### config.mk
export PLATFORM = asap7
export DESIGN_NAME = id_stage
export DESIGN_NICKNAME = d
export VERILOG_FILES = /design/src/rtl/id_stage_pkg.sv /design/src/rtl/id_stage_inst_decode.sv /design/src/rtl/id_stage.sv
export SDC_FILE = /design/constraint.sdc
export NUM_CORES = 1
export LEC_CHECK = 0
export BUFFER_PORTS_ARGS = -buffer_cell BUFx2_ASAP7_75t_R
export CAP_MARGIN = 10
export CORE_ASPECT_RATIO = 1.75
export CORE_MARGIN = 1.2
export CORE_UTILIZATION = 52
export CORNER = TC
export CTS_CLUSTER_DIAMETER = 8
export DETAILED_ROUTE_END_ITERATION = 16
export GPL_TIMING_DRIVEN = 0
export PLACE_DENSITY = 0.78
export SLEW_MARGIN = 10
export SYNTH_ARGS = -nofsm -noshare
export SYNTH_HDL_FRONTEND = slang
export SYNTH_SLANG_ARGS = --single-unit
### constraint.sdc
# times in ps, capacitances in fF
create_clock -name clk -period 550 [get_ports clk]
set_clock_uncertainty 10 [all_clocks]
set_input_delay 0 -clock clk [delete_from_list [all_inputs] [get_ports clk]]
set_output_delay 0 -clock clk [all_outputs]
set_load 10 [all_outputs]
### src/rtl/id_stage_pkg.sv
// Shared definitions for the decode stage: instruction encodings, ALU
// operation codes, state encoding and the record types moved between the
// decoder and the IF/ID register.
package id_stage_pkg;

  // Primary opcodes (inst[31:26])
  localparam logic [5:0] OP_RTYPE = 6'h00;
  localparam logic [5:0] OP_J     = 6'h02;
  localparam logic [5:0] OP_JAL   = 6'h03;
  localparam logic [5:0] OP_BEQ   = 6'h04;
  localparam logic [5:0] OP_BNE   = 6'h05;
  localparam logic [5:0] OP_ADDI  = 6'h08;
  localparam logic [5:0] OP_ADDIU = 6'h09;
  localparam logic [5:0] OP_SLTI  = 6'h0A;
  localparam logic [5:0] OP_SLTIU = 6'h0B;
  localparam logic [5:0] OP_ANDI  = 6'h0C;
  localparam logic [5:0] OP_ORI   = 6'h0D;
  localparam logic [5:0] OP_XORI  = 6'h0E;
  localparam logic [5:0] OP_LUI   = 6'h0F;
  localparam logic [5:0] OP_LW    = 6'h23;
  localparam logic [5:0] OP_SW    = 6'h2B;

  // R-type function codes (inst[5:0])
  localparam logic [5:0] FN_SLL  = 6'h00;
  localparam logic [5:0] FN_SRL  = 6'h02;
  localparam logic [5:0] FN_SRA  = 6'h03;
  localparam logic [5:0] FN_JR   = 6'h08;
  localparam logic [5:0] FN_ADD  = 6'h20;
  localparam logic [5:0] FN_ADDU = 6'h21;
  localparam logic [5:0] FN_SUB  = 6'h22;
  localparam logic [5:0] FN_SUBU = 6'h23;
  localparam logic [5:0] FN_AND  = 6'h24;
  localparam logic [5:0] FN_OR   = 6'h25;
  localparam logic [5:0] FN_XOR  = 6'h26;
  localparam logic [5:0] FN_NOR  = 6'h27;
  localparam logic [5:0] FN_SLT  = 6'h2A;
  localparam logic [5:0] FN_SLTU = 6'h2B;

  // Link register written by jal
  localparam logic [4:0] REG_RA = 5'd31;

  typedef enum logic [3:0] {
    ALU_ADD  = 4'd0,
    ALU_SUB  = 4'd1,
    ALU_AND  = 4'd2,
    ALU_OR   = 4'd3,
    ALU_XOR  = 4'd4,
    ALU_NOR  = 4'd5,
    ALU_SLT  = 4'd6,
    ALU_SLTU = 4'd7,
    ALU_SLL  = 4'd8,
    ALU_SRL  = 4'd9,
    ALU_SRA  = 4'd10,
    ALU_LUI  = 4'd11
  } alu_op_e;

  typedef enum logic [1:0] {
    ST_EMPTY = 2'd0,
    ST_HOLD  = 2'd1,
    ST_TRAP  = 2'd2
  } state_e;

  // Execute-stage controls produced by the decoder
  typedef struct packed {
    alu_op_e alu_op;
    logic    alu_src;
    logic    reg_write;
    logic    mem_read;
    logic    mem_write;
    logic    mem_to_reg;
    logic    beq;
    logic    bne;
    logic    jump;
    logic    jal;
    logic    jr;
  } ctrl_t;

  // Everything the stage presents downstream, held as one register
  typedef struct packed {
    logic        valid;
    logic        trap;
    logic [31:0] pc4;
    logic [4:0]  rs;
    logic [4:0]  rt;
    logic [4:0]  wreg;
    logic [4:0]  shamt;
    logic [31:0] imm;
    logic [31:0] br_target;
    logic [31:0] j_target;
    ctrl_t       ctrl;
  } id_out_t;

  // Word-aligned, sign-extended branch displacement
  function automatic logic [31:0] branch_offset(input logic [15:0] imm16);
    return {{14{imm16[15]}}, imm16, 2'b00};
  endfunction

endpackage

### src/rtl/id_stage_inst_decode.sv
// Pure combinational decoder: splits an instruction word into register
// indices, extended immediate and execute-stage controls, and flags words
// outside the supported subset.
module inst_decode
  import id_stage_pkg::*;
(
  input  logic [31:0] inst_i,
  output logic [4:0]  rs_o,
  output logic [4:0]  rt_o,
  output logic [4:0]  shamt_o,
  output logic [4:0]  wreg_o,
  output logic [31:0] imm_o,
  output ctrl_t       ctrl_o,
  output logic        illegal_o
);

  logic [5:0]  op;
  logic [5:0]  funct;
  logic [4:0]  rd;
  logic [15:0] imm16;

  assign op      = inst_i[31:26];
  assign funct   = inst_i[5:0];
  assign rd      = inst_i[15:11];
  assign imm16   = inst_i[15:0];
  assign rs_o    = inst_i[25:21];
  assign rt_o    = inst_i[20:16];
  assign shamt_o = inst_i[10:6];

  // Opcode/funct to controls, destination and immediate
  always_comb begin
    // NOTE: every output gets a default before the case so no path leaves one unassigned (no latch).
    ctrl_o        = '0;
    ctrl_o.alu_op = ALU_ADD;
    wreg_o        = inst_i[20:16];
    imm_o         = {{16{imm16[15]}}, imm16};
    illegal_o     = 1'b0;

    unique case (op)
      OP_RTYPE: begin
        wreg_o           = rd;
        ctrl_o.reg_write = 1'b1;
        unique case (funct)
          FN_SLL:          ctrl_o.alu_op = ALU_SLL;
          FN_SRL:          ctrl_o.alu_op = ALU_SRL;
          FN_SRA:          ctrl_o.alu_op = ALU_SRA;
          FN_JR: begin
            ctrl_o.jr        = 1'b1;
            ctrl_o.reg_write = 1'b0;
          end
          FN_ADD, FN_ADDU: ctrl_o.alu_op = ALU_ADD;
          FN_SUB, FN_SUBU: ctrl_o.alu_op = ALU_SUB;
          FN_AND:          ctrl_o.alu_op = ALU_AND;
          FN_OR:           ctrl_o.alu_op = ALU_OR;
          FN_XOR:          ctrl_o.alu_op = ALU_XOR;
          FN_NOR:          ctrl_o.alu_op = ALU_NOR;
          FN_SLT:          ctrl_o.alu_op = ALU_SLT;
          FN_SLTU:         ctrl_o.alu_op = ALU_SLTU;
          default:         illegal_o     = 1'b1;
        endcase
      end
      OP_J: begin
        wreg_o      = '0;
        ctrl_o.jump = 1'b1;
      end
      OP_JAL: begin
        wreg_o           = REG_RA;
        ctrl_o.jal       = 1'b1;
        ctrl_o.reg_write = 1'b1;
      end
      OP_BEQ: begin
        ctrl_o.beq    = 1'b1;
        ctrl_o.alu_op = ALU_SUB;
      end
      OP_BNE: begin
        ctrl_o.bne    = 1'b1;
        ctrl_o.alu_op = ALU_SUB;
      end
      OP_ADDI, OP_ADDIU: begin
        ctrl_o.alu_src   = 1'b1;
        ctrl_o.reg_write = 1'b1;
      end
      OP_SLTI, OP_SLTIU: begin
        ctrl_o.alu_op    = (op == OP_SLTI) ? ALU_SLT : ALU_SLTU;
        ctrl_o.alu_src   = 1'b1;
        ctrl_o.reg_write = 1'b1;
      end
      OP_ANDI, OP_ORI, OP_XORI: begin
        imm_o            = {16'h0, imm16};
        ctrl_o.alu_op    = (op == OP_ANDI) ? ALU_AND :
                           (op == OP_ORI)  ? ALU_OR  : ALU_XOR;
        ctrl_o.alu_src   = 1'b1;
        ctrl_o.reg_write = 1'b1;
      end
      OP_LUI: begin
        imm_o            = {imm16, 16'h0};
        ctrl_o.alu_op    = ALU_LUI;
        ctrl_o.alu_src   = 1'b1;
        ctrl_o.reg_write = 1'b1;
      end
      OP_LW: begin
        ctrl_o.alu_src    = 1'b1;
        ctrl_o.reg_write  = 1'b1;
        ctrl_o.mem_read   = 1'b1;
        ctrl_o.mem_to_reg = 1'b1;
      end
      OP_SW: begin
        ctrl_o.alu_src   = 1'b1;
        ctrl_o.mem_write = 1'b1;
      end
      default: illegal_o = 1'b1;
    endcase

    // $0 is hard-wired: a write to it is no write at all
    if (wreg_o == 5'd0) ctrl_o.reg_write = 1'b0;
  end

endmodule

### src/rtl/id_stage.sv
// Instruction-decode stage: IF/ID register with EMPTY/HOLD/TRAP control.
// The fetch word is decoded as it is captured, so every output comes
// straight from a flop and reflects only the held instruction.
module id_stage #(
  parameter int ALU_OP_W = 4
) (
  input  logic                clk,
  input  logic                rst,
  input  logic [31:0]         if_inst,
  input  logic [31:0]         if_pc4,
  input  logic                if_valid,
  input  logic                stall,
  input  logic                flush,
  output logic                id_valid,
  output logic [31:0]         id_pc4,
  output logic [4:0]          id_rs,
  output logic [4:0]          id_rt,
  output logic [4:0]          id_wreg,
  output logic [4:0]          id_shamt,
  output logic [31:0]         id_imm,
  output logic [31:0]         id_br_target,
  output logic [31:0]         id_j_target,
  output logic [ALU_OP_W-1:0] id_alu_op,
  output logic                id_alu_src,
  output logic                id_reg_write,
  output logic                id_mem_read,
  output logic                id_mem_write,
  output logic                id_mem_to_reg,
  output logic                id_beq,
  output logic                id_bne,
  output logic                id_jump,
  output logic                id_jal,
  output logic                id_jr,
  output logic                id_trap
);

  import id_stage_pkg::*;

  logic [4:0]  dec_rs;
  logic [4:0]  dec_rt;
  logic [4:0]  dec_shamt;
  logic [4:0]  dec_wreg;
  logic [31:0] dec_imm;
  ctrl_t       dec_ctrl;
  logic        dec_illegal;

  state_e      state_q;
  id_out_t     out_q;
  id_out_t     load_d;

  inst_decode u_inst_decode (
    .inst_i    (if_inst),
    .rs_o      (dec_rs),
    .rt_o      (dec_rt),
    .shamt_o   (dec_shamt),
    .wreg_o    (dec_wreg),
    .imm_o     (dec_imm),
    .ctrl_o    (dec_ctrl),
    .illegal_o (dec_illegal)
  );

  // Record that a load would capture; an illegal word keeps only its PC+4
  always_comb begin
    load_d     = '0;
    load_d.pc4 = if_pc4;
    if (dec_illegal) begin
      load_d.trap = 1'b1;
    end else begin
      load_d.valid     = 1'b1;
      load_d.rs        = dec_rs;
      load_d.rt        = dec_rt;
      load_d.wreg      = dec_wreg;
      load_d.shamt     = dec_shamt;
      load_d.imm       = dec_imm;
      load_d.br_target = if_pc4 + branch_offset(if_inst[15:0]);
      load_d.j_target  = {if_pc4[31:28], if_inst[25:0], 2'b00};
      load_d.ctrl      = dec_ctrl;
    end
  end

  // State machine and IF/ID register: reset > flush > stall > load
  always_ff @(posedge clk or negedge rst) begin
    // NOTE: sequential state uses non-blocking assignments so all flops update together at the edge.
    if (!rst) begin
      state_q <= ST_EMPTY;
      out_q   <= '0;
    end else if (flush) begin
      state_q <= ST_EMPTY;
      out_q   <= '0;
    end else if (!stall && state_q != ST_TRAP) begin
      if (!if_valid) begin
        state_q <= ST_EMPTY;
        out_q   <= '0;
      end else begin
        state_q <= dec_illegal ? ST_TRAP : ST_HOLD;
        out_q   <= load_d;
      end
    end
  end

  assign id_valid      = out_q.valid;
  assign id_trap       = out_q.trap;
  assign id_pc4        = out_q.pc4;
  assign id_rs         = out_q.rs;
  assign id_rt         = out_q.rt;
  assign id_wreg       = out_q.wreg;
  assign id_shamt      = out_q.shamt;
  assign id_imm        = out_q.imm;
  assign id_br_target  = out_q.br_target;
  assign id_j_target   = out_q.j_target;
  assign id_alu_op     = ALU_OP_W'(out_q.ctrl.alu_op);
  assign id_alu_src    = out_q.ctrl.alu_src;
  assign id_reg_write  = out_q.ctrl.reg_write;
  assign id_mem_read   = out_q.ctrl.mem_read;
  assign id_mem_write  = out_q.ctrl.mem_write;
  assign id_mem_to_reg = out_q.ctrl.mem_to_reg;
  assign id_beq        = out_q.ctrl.beq;
  assign id_bne        = out_q.ctrl.bne;
  assign id_jump       = out_q.ctrl.jump;
  assign id_jal        = out_q.ctrl.jal;
  assign id_jr         = out_q.ctrl.jr;

endmodule

Yosys cells after proc, flatten, opt, wreduce, memory -nomap -nowiden --
Index checks and enable logic that the tools add are counted.
Operators by class: equality and inequality tests 28, reduce and logical (&&, ||, !) cells 14, $add $sub $neg 1, multiplexer cells 31
Operator list (count):
- two-way mux 164 bit | 3
- two-way mux 130 bit | 1
- == test 6 bit (second input constant) | 12
- case mux 32 bit (2 select lines) | 1
- == test 6 x 4 -> 1 bit (second input constant) | 9
- case mux 4 bit (10 select lines) | 1
- adder 32 bit | 1
- OR reduction 14 bit | 2
- == test 6 x 2 -> 1 bit (second input constant) | 4
- case mux 4 bit (5 select lines) | 1
- OR reduction 10 bit | 2
- two-way mux 1 bit | 15
- case mux 5 bit (3 select lines) | 1
- == test 6 x 3 -> 1 bit (second input constant) | 2
- zero test 6 bit | 2
- two-way mux 2 bit | 4
- OR reduction 2 bit | 3
- zero test 5 bit | 1
- two-way mux 4 bit | 1
- case mux 1 bit (2 select lines) | 2
- two-way mux 3 bit | 1
- OR reduction 3 bit | 1
- != test 2 bit (second input constant) | 1
- nonzero test 2 bit | 1
- 2 further kinds | 2
Word-level totals: word-level logic and storage cells 96, bits in registers 166

Longest topological paths before layout --
Gate-level depths: netlist of the first run.
word-level depth 8, depth in mapped cells 10, mapped depth without buffers 9

Cells and area by module --
Synthesis of the first run repeated with hierarchy kept, for this count alone.
Second synthesis, totals: cell total of the unflattened synthesis 1011, area total of the unflattened synthesis 141.164 um2
By module, submodules not included:
- id_stage | area each 127.560 um2, times used 1, seq. area each 61.411 um2, cells each 858
- inst_decode | area each 13.603 um2, times used 1, seq. area each 0.000 um2, cells each 153

Worst setup path after synthesis of the first run --
OpenSTA, ideal clock, no wires.
kind flip-flop to flip-flop, start register id_trap (netlist name), end register out_q, in the netlist id_imm[21], cell stages (with the launch flop) 8, clock period less this slack 343.2 ps, arrival time 310.8 ps, setup time 22.4 ps, setup slack 206.8 ps, cell sequence DFFASRHQNx1 INVx1 AOI21x1 AND4x2 AND2x4 AND3x2 BUFx3 AO221x2
RTL lines:
- end signal, assigned | line id_stage.sv:96 | out_q <= load_d;
- end, declared | line id_stage.sv:48 | id_out_t out_q;

Worst setup path after layout of the first run --
start input port if_inst[0], end register out_q, in the netlist id_br_target[30]
Between the ends: cells in the longest elaborated chain, start to end 8, elaborated cells on any way between the ends 22
Ends and longest elaborated chain:
- start, declared | line id_stage.sv:9 | input logic [31:0] if_inst,
- parallel branches: the longest is 4 deep, another holds adder 32 bit
- two-way mux 130 bit * | line id_stage.sv:66 | if (dec_illegal) begin
- two-way mux 164 bit * | line id_stage.sv:91 | if (!if_valid) begin
- two-way mux 164 bit * | line id_stage.sv:90 | end else if (!stall && state_q != ST_TRAP) begin
- two-way mux 164 bit * | line id_stage.sv:87 | end else if (flush) begin
Mark *: on every way between the ends. The select of a mux whose other input is x is not followed. A chain may end at the register's enable or synchronous reset.

==> results of run 1 <==
-- synthesized netlist by cell type, types with 14 or more instances --
master and number:
XOR2x2 31, OR2x2 17, AO221x1 17, NAND2x1 14, BUFx2 72, AO32x1 125, OR3x1 17, AND2x2 40
XNOR2x2 19, INVx1 180, AND3x1 18, DFFASRHQNx1 146, OA21x2 16, AO21x1 27
-- metrics by stage --
stage,utilization [%],area (µm²),power (mW),worst slack [ps]
2_1_floorplan,-,132.1,0.3231,206.8
3_3_place_gp,64.46,152.2,0.3651,162.1
3_5_place_dp,64.85,153.2,0.3683,159.9
4_1_cts,75.92,179.3,0.7004,196.5
5_1_grt,76.60,180.9,0.7240,187.2
6_report,76.60,180.9,0.7088,195.1
-- worst paths after layout --
check,endpoint,depth (start not counted)
worst max-delay path,id_br_target[30]$_DFFE_PN0P_,14
worst min-delay path,id_imm[12]$_DFFE_PN0P_,5
worst max register to register,id_beq$_DFFE_PN0P_,8
worst min register to register,id_br_target[24]$_DFFE_PN0P_,2
max in group asynchronous,id_br_target[3]$_DFFE_PN0P_,7
min in group asynchronous,id_br_target[10]$_DFFE_PN0P_,7
-- state kept, by name (all words and copies together) (netlist names), 4 cells and up --
register and count:
id_shamt 4, id_rt 4, id_alu_op 4, id_pc4 32, id_imm 32, id_rs 4
id_br_target 32, id_wreg 5, id_j_target 18
-- layer usage --
metal  part of all wire (%)  up-vias
M1                        -     4363
M2                       24     6655
M3                       56     1205
M4                       13      252
M5                      7.4        0
M6                        0        0
M7                        0        -
-- where the power goes --
| part | switching, mW | leakage (nW) | internal [mW] |
|---|---|---|---|
| logic | 0.124 | 115 | 0.0904 |
| clock network | 0.127 | 7.49 | 0.179 |
| registers | 0.00216 | 20.8 | 0.186 |
-- repair_timing --
action / CTS / global route
endpoints found under the setup margin: 0 / 0
endpoints found under the hold margin: 289 / 17
hold buffers: 287 / 22
-- kinds of logic after synthesis --
kind of cell / Yosys count / synth area share (%)
compound gates: 247 / 23.83
xor+xnor: 52 / 6.656
fa+ha+maj: 12 / 1.310
buf+inv: 268 / 11.72
flops: 146 / 44.02
other cells: 2 / 0.06957
simple gates: 161 / 12.40
-- area by class of cell --
class	instances	area, µm²
plain buffers	86	6.736
clock buffers	25	4.724
clock inverters	6	0.5103
fillers	1131	55.27
inverters	182	8.004
multi-input cells	472	55.56
flip-flops and latches	146	55.35
well taps	150	4.374
tie cells	148	6.474
repair buffers	527	39.19
-- worst reg2reg max path, stage delays in order, from the launching register on --
cell         delay (ps)
DFFASRHQNx1          55
INVx1                17
AOI21x1              40
AND4x2               61
NAND2x2              32
OR5x1                58
BUFx2                24
OAI22x1              13
BUFx2                22
==> impl_metrics.json, run 1 <==
{
  "synth.area.top_cells": "DFFASRHQNx1, AO32x1, INVx1",
  "yosys_warnings": 1,
  "path_cells": "BUFx2 > BUFx2 > BUFx2 > BUFx2 > BUFx2 > NAND2x1 > FAx1 > MAJx2 > AO221x1 > OA211x2 > OA21x2 > OR5x1 > OR3x1 > NAND3x1",
  "cp_slowest_cell": "OR5x1",
  "fin_setup_tns_ps": 0,
  "slowest_delay_ps": 59,
  "startpoint": "if_inst[0]",
  "start_kind": "input port",
  "status": "completed",
  "rsz0062_at_grt": "false",
  "crit_type": "input port to flip-flop",
  "setup_viol": 0,
  "initial_core_util_pct": 53.23,
  "dp_hpwl_um": 2873,
  "final_common_cell": "BUFx2",
  "r2r-start": "id_trap$_DFFE_PN0P_",
  "gr-usage-m3_pct": 37.21,
  "wl_um": 4334,
  "track_usage_pct": 16.04,
  "antenna_cells": 0,
  "nets": 1650,
  "final_layout_size_suffix_gt1_share_pct": 51.44,
  "use_m4_pct": 5.246,
  "critPathMaxFanout": 8,
  "cellLeakagePower_nw": 143.5,
  "dr.pass1.iters": 4,
  "end_kind": "flip-flop",
  "worstHoldStart": "if_inst[12]",
  "busiest_layer": "M3",
  "worst_pin_slew_ps": 125.9,
  "async_flop_share_pct": 100.0,
  "grt_max_degree": 65,
  "synth_ff_type": "DFFASRHQNx1",
  "cp_common_cell": "BUFx2",
  "grt_pass1_wl_um": 6366,
  "clk_pin_slew_ps": 15,
  "slew-limit-headroom_pct": 60.66,
  "cts_buffers": 17,
  "min-delay-path-class": "input port to flip-flop",
  "holdWs_ps": 4.428,
  "die_x_um": 14.15,
  "syn_inst": 888,
  "path_buf_inv": 5,
  "drtIter0Drc": 317,
  "avgSynthCellArea_um2": 0.1416,
  "final_cell_mix": "BUFx2, INVx1, DFFASRHQNx1, TIEHIx1, AO32x1",
  "cts_buffer_depth": 2,
  "die_h_um": 22.97,
  "synth_seq_area_share_pct": 44.02,
  "gr-total-overflow": 0,
  "critical_path.top_delay_family": "simple AND/OR/NAND/NOR gates",
  "portBuffers": 216,
  "m2_usage_pct": 27.25,
  "rows": 75,
  "synth_top_area_share_pct": 44.02,
  "antenna_left": 0,
  "vias": 12480,
  "period_share_pct": 64.54,
  "finalHoldViolCount": 0,
  "wl_m2_um": 1061,
  "gp_congestion": 0.5812,
  "wire_per_inst_um": 2.488,
  "worstPathArrival_ps": 406,
  "ys_ff_latch": 146,
  "cts_resized": 0,
  "fin_crit_ps": 354.9,
  "area_growth_pct": 43.89,
  "drc": 0,
  "cts_setup_buffers": 0,
  "coreArea_um2": 236.2,
  "via_per_inst": 7.161,
  "powerDensity_nw_per_um2": 3917,
  "wl_m3_um": 2408,
  "cap_violations": 0,
  "num_io_pins": 233,
  "route.m4.wl_um": 542,
  "vdd_drop_max_uv": 2017,
  "crit_required_ps": 601,
  "final_cells": 1742,
  "placed_cells": 1402,
  "fmax_ghz": 2.817,
  "regToRegSetupSlack_ps": 195,
  "grt_pass1_vias": 11540,
  "clock-sinks": 146,
  "yosysTopAreaCell": "DFFASRHQNx1",
  "die_area_um2": 325.1,
  "clockRootBuffer": "BUFx4",
  "tritoncts": "done",
  "clk_latency_ps": 89,
  "final_max_slew_viol_count": 0,
  "synth.distinct_cells": 52,
  "htree_levels": 4,
  "syn-cell-area_um2": 125.7
}
Note: power is estimated with default switching activity, not from simulation.
==> run 2: changes to the inputs <==
Settings changed: ABC_AREA from default to 1, CORE_UTILIZATION 52 to 51, PLACE_DENSITY 0.78 to 0.79.
Clock period 550 ps to 300 ps, I/O delays scaled along.
==> impl_metrics.json, run 2 <==
{
  "status": "completed",
  "wl_m2_um": 1182,
  "synth-compound-area-share_pct": 24.62,
  "worstHoldStart": "if_inst[5]",
  "synth.distinct_cells": 38,
  "vias": 12370,
  "yosysTopAreaCell": "DFFASRHQNx1",
  "antenna_cells": 0,
  "nets": 1823,
  "dp_hpwl_um": 3058,
  "ys_ff_latch": 146,
  "fin_area_um2": 199.6,
  "async_flop_share_pct": 100.0,
  "grt_pass1_vias": 12100,
  "num_io_pins": 233,
  "cts_buffer_depth": 2,
  "final_cells": 1928,
  "clockRootBuffer": "BUFx8",
  "placed_cells": 1611,
  "total_power_mw": 1.539,
  "synth_top_area_share_pct": 38.81,
  "clk_latency_ps": 78,
  "netlist_top_cells_count": "INVx1, NAND2x1, DFFASRHQNx1, OAI21x1, NOR2x1",
  "holdPathEnd": "id_br_target[7]$_DFFE_PN0P_",
  "grt_pass1_wl_um": 6486,
  "setup_viol": 0,
  "holdPathStages": 5,
  "final_max_slew_viol_count": 0,
  "slew-limit-headroom_pct": 63.38,
  "synthSimpleGateAreaFrac_pct": 19.97,
  "area_growth_pct": 39.98,
  "fin_setup_tns_ps": 0,
  "dr.pass1.iters": 4,
  "end_kind": "flip-flop",
  "via_per_inst": 6.418,
  "grt_max_degree": 67,
  "drtIter0Drc": 127,
  "rsz0062_at_grt": "false",
  "worstRegToRegCells": 7,
  "die_h_um": 24.52,
  "rows": 81,
  "route.m4.wl_um": 392,
  "multi_input_area_um2": 71.84,
  "drc": 0,
  "syn_inst": 1082,
  "wl_um": 4254,
  "initial_core_util_pct": 51.82,
  "final_cell_mix": "BUFx2, INVx1, NAND2x1",
  "placed_cell_area_um2": 170.6,
  "synth_comb_area_leader": "compound AO/OA/AOI/OAI gates",
  "worstPathArrival_ps": 335,
  "gr-total-overflow": 0,
  "synthAdderAreaFrac_pct": 0.2352,
  "fin_crit_ps": 292.1,
  "finalHoldViolCount": 0,
  "cts_buffers": 17,
  "final_common_cell": "BUFx2",
  "clk_pin_slew_ps": 14,
  "synth_most_common_cell": "INVx1",
  "vdd_drop_max_uv": 3902,
  "top_layer": "M5",
  "worst_pin_slew_ps": 117.2,
  "coreArea_um2": 275.2,
  "gp_congestion": 0.5751,
  "die_x_um": 15.04,
  "antenna_left": 0,
  "period_share_pct": 97.36,
  "syn-cell-area_um2": 142.6,
  "track_usage_pct": 14.12,
  "utilization_pct": 72.54,
  "register_area_um2": 55.35,
  "fillers": 1311,
  "critPathMaxFanout": 10,
  "synth_ff_type": "DFFASRHQNx1",
  "min-delay-path-class": "input port to flip-flop",
  "r2r_end": "id_jal$_DFFE_PN0P_",
  "timing.final.ws_setup_ps": 7.907,
  "avgSynthCellArea_um2": 0.1318,
  "crit_type": "input port to flip-flop",
  "r2r-start": "id_trap$_DFFE_PN0P_",
  "pre_cts_slack_ps": -28.26,
  "cellLeakagePower_nw": 163.5,
  "start_kind": "input port",
  "synth_seq_area_share_pct": 38.81,
  "cap_violations": 0,
  "final_layout_size_suffix_gt1_share_pct": 43.54,
  "wire_per_inst_um": 2.206,
  "holdWs_ps": 2.376,
  "powerDensity_nw_per_um2": 7708,
  "die_area_um2": 368.7,
  "wl_m3_um": 2430,
  "regToRegSetupSlack_ps": 11,
  "synthXorXnorAreaFrac_pct": 5.511,
  "htree_levels": 4,
  "clock-sinks": 146,
  "yosys_warnings": 1,
  "fmax_ghz": 3.424,
  "tritoncts": "done",
  "portBuffers": 219,
  "synth.area.top_cells": "DFFASRHQNx1, OAI21x1, NAND2x1",
  "crit_required_ps": 343
}
-- run 2: cell types whose count changed in the layout (fill, tap and decap cells not counted), moves of 12 or more --
cell,previous run,this run
AOI21x1,4,43
NAND2x1,14,147
INVx1,180,204
AO32x1,125,32
AO22x2,4,32
AO221x1,17,0
NOR2x1,11,59
OR2x2,17,5
BUFx16f,0,16
BUFx10,18,2
BUFx2,597,545
OAI21x1,6,135
-- run 2: layout make-up --
cell class	instances	share of cell area (%)
Multi-Input combinational cell	654	35.99
Buffer	70	3.492
Tie cell	148	3.243
Sequential cell	146	27.73
Clock buffer	23	3.112
Clock inverter	9	0.5259
Tap cell	162	2.367
Timing Repair Buffer	506	18.88
Inverter	210	4.660
-- run 2: worst max path at each step --
stage | from | slack (ps) | endpoint
floorplan | id_trap$_DFFE_PN0P_ | -3 | id_imm[16]$_DFFE_PN0P_
global placement | if_inst[30] | -29 | id_imm[11]$_DFFE_PN0P_
detailed placement | if_inst[30] | -28 | id_imm[11]$_DFFE_PN0P_
CTS | id_trap$_DFFE_PN0P_ | -1 | id_imm[11]$_DFFE_PN0P_
global route | if_inst[3] | 0.3 | id_imm[11]$_DFFE_PN0P_
finish | if_inst[3] | 8 | id_imm[11]$_DFFE_PN0P_
-- run 2: critical path, stage by stage --
cell and delay (ps):
BUFx2 14, BUFx2 19, BUFx6f 20, BUFx2 28
INVx3 14, NOR2x1 20, AND3x1 34, NOR2x1 12
AND2x2 22, NAND2x1 12, OAI21x1 24, NOR2x2 20
BUFx12f 25, BUFx12f 26, NAND2x2 16, OAI21x1 14
-- run 2: routing by layer --
layer / track usage, % / vias to the layer above
M7: 0 / -
M6: 0 / 0
M5: 5.861 / 0
M4: 3.560 / 212
M3: 33.76 / 848
M2: 24.81 / 6683
M1: - / 4631
-- run 2: repair_timing --
item | 4_1_cts | 5_1_grt
pin swaps | 0 | 0
resized for setup | 19 | 15
setup buffers | 1 | 1
endpoints found under the setup margin | 99 | 86
gates cloned | 0 | 0
hold buffers | 281 | 2
endpoints found under the hold margin | 286 | 2
-- run 2: logic make-up (layout without fill, tap and decap cells) --
kind of cell / count (synthesis) / count (layout)
adder cells (fa/ha/maj): 2 / 2
AND/OR/NAND/NOR: 305 / 305
XOR/XNOR: 49 / 49
buffers and inverters: 280 / 818
other: 2 / 148
AO/OA/AOI/OAI: 298 / 298
flip-flops: 146 / 146
-- run 2: report_power, final --
| group | leakage (nW) | internal [mW] | switching, mW |
|---|---|---|---|
| logic | 132 | 0.176 | 0.291 |
| clock network | 10.7 | 0.448 | 0.273 |
| registers | 20.8 | 0.345 | 0.00503 |
| total | 163 | 0.969 | 0.569 |
==> run 3: changes to the inputs <==
Settings changed: CORE_UTILIZATION 51 to 55, PLACE_DENSITY 0.79 to 0.81.
Clock period 300 ps to 270 ps, I/O delays scaled along.
==> impl_metrics.json, run 3 (synthesis results as in run 2) <==
{
  "vdd_drop_max_uv": 3630,
  "placed_cells": 1605,
  "intPower_uw": 950.9,
  "top_layer": "M7",
  "nets": 1872,
  "end_kind": "flip-flop",
  "final_max_slew_viol_count": 0,
  "critPathMaxFanout": 4,
  "clk_latency_ps": 90,
  "clock-sinks": 146,
  "crit_type": "input port to flip-flop",
  "antenna_left": 0,
  "clockRootBuffer": "BUFx4",
  "coreArea_um2": 254.7,
  "final_cell_mix": "BUFx2, INVx1, DFFASRHQNx1, TIEHIx1",
  "pre_cts_slack_ps": -53.75,
  "rsz0062_at_grt": "true",
  "cts_buffers": 17,
  "fmax_ghz": 3.664,
  "portBuffers": 219,
  "slew-limit-headroom_pct": 56.66,
  "violations": "setup timing",
  "worst_pin_slew_ps": 138.7,
  "p_seq_share_pct": 25.0,
  "crit_required_ps": 324,
  "timing.final.ws_setup_ps": -2.927,
  "wire_per_inst_um": 2.378,
  "start_kind": "input port",
  "setup_viol": 9,
  "slowest_delay_ps": 34,
  "htree_levels": 4,
  "track_usage_pct": 16.39,
  "wl_m2_um": 1209,
  "tritoncts": "done",
  "cp_slowest_cell": "XOR2x2",
  "powerDensity_nw_per_um2": 7655,
  "min-delay-path-class": "input port to flip-flop",
  "switchingPower_uw": 599.5,
  "final_layout_size_suffix_gt1_share_pct": 45.78,
  "rows": 78,
  "antenna_cells": 0,
  "wl_m3_um": 2664,
  "clk_pin_slew_ps": 16,
  "grt_max_degree": 67,
  "die_h_um": 23.70,
  "grt_pass1_vias": 12530,
  "holdWs_ps": 4.780,
  "die_area_um2": 345.3,
  "initial_core_util_pct": 55.98,
  "area_growth_pct": 42.06,
  "drtIter0Drc": 170,
  "utilization_pct": 79.52,
  "status": "complete, but fails checks",
  "dr.pass1.iters": 4,
  "num_io_pins": 233,
  "p_comb_share_pct": 35.4,
  "gp_congestion": 0.5581,
  "dp_hpwl_um": 3026,
  "cap_violations": 0,
  "path_cells": "BUFx2 > BUFx2 > BUFx2 > BUFx2 > BUFx2 > BUFx2 > XOR2x2 > NAND2x1 > NOR2x1 > NAND2x1 > INVx1 > AND2x2 > NAND2x1 > NAND2x1 > AND2x2 > OAI21x1",
  "finalHoldViolCount": 0,
  "cp_common_cell": "BUFx2",
  "route.m4.wl_um": 529,
  "gr-total-overflow": 0,
  "final_common_cell": "BUFx2",
  "die_x_um": 14.57,
  "grt_pass1_wl_um": 6976,
  "vias": 13240,
  "wl_um": 4682,
  "worstPathArrival_ps": 327,
  "final_cells": 1969,
  "cellLeakagePower_nw": 165.4,
  "swShare_pct": 38.66,
  "p_clk_share_pct": 39.6,
  "cts_buffer_depth": 2,
  "via_per_inst": 6.724,
  "period_share_pct": 101.1,
  "drc": 0,
  "fin_crit_ps": 272.9
}
[run 3: cell types whose count changed in the layout (fill, tap and decap cells not counted), moves of 2 or more]
cell and change:
BUFx6f -2, NAND2x2 +12, BUFx16f -16, NAND2x1 -12, BUFx4f +3, BUFx10 +17
BUFx12f +5, BUFx2 +43
[run 3: path summary, 6_finish.rpt]
check,from,endpoint,slack (ps),depth (start not counted)
max,if_pc4[14],id_br_target[26]$_DFFE_PN0P_,-3,16
min,if_inst[15],id_br_target[29]$_DFFE_PN0P_,5,5
max reg2reg,id_trap$_DFFE_PN0P_,id_imm[25]$_DFFE_PN0P_,2,8
min reg2reg,id_j_target[2]$_DFFE_PN0P_,id_j_target[2]$_DFFE_PN0P_,47,1
max in group asynchronous,rst,id_br_target[8]$_DFFE_PN0P_,176,7
min in group asynchronous,rst,id_rs[3]$_DFFE_PN0P_,16,7
[run 3: cell type report]
type	count	area, µm²
timing repair buffer	555	41.44
tap	156	4.549
tie	148	6.474
clock buffer	24	4.578
sequential	146	55.35
fill	1057	52.18
inverter	210	9.331
multi-input combinational	654	72.61
buffer	70	7.713
clock inverter	6	0.5249
[run 3: routing by layer]
metal	vias to the layer above	GRT usage, %
M7	-	0.4870
M6	8	0
M5	12	6.079
M4	228	3.946
M3	1228	39.78
M2	7037	28.71
M1	4727	-
[run 3: through the flow]
stage / TNS, ps / power [mW] / cell area, µm²
after detailed placement: -4560 / 0.8444 / 172.1
after global placement: -4516 / 0.8372 / 171.1
after CTS: 0 / 1.531 / 201.4
final: -9.436 / 1.551 / 202.6
after global routing: -31.87 / 1.585 / 202.6
after floorplan: -146.0 / 0.7448 / 150.6
[run 3: timing repair]
| action | in CTS | in global routing |
|---|---|---|
| pin swaps | 0 | 5 |
| gates resized for setup | 7 | 14 |
| setup endpoints to repair | 102 | 102 |
| setup buffers | 1 | 4 |
| endpoints found under the hold margin | 288 | 10 |
| gates cloned | 0 | 1 |
| hold buffers | 326 | 5 |
[run 3: critical path: cells and delay by family]
family / cells / cell delay (ps)
AND/OR/NAND/NOR: 7 / 151
XOR/XNOR: 1 / 34
AO/OA/AOI/OAI: 1 / 12
buffers and inverters: 7 / 126
[run 3: power groups by stage]
stage	registers, mW	clock network (mW)	logic, mW
6_report	0.388	0.614	0.549
5_1_grt	0.388	0.632	0.565
4_1_cts	0.388	0.612	0.531
3_5_place_dp	0.397	0	0.448
3_3_place_gp	0.397	0	0.441
2_1_floorplan	0.396	0	0.349
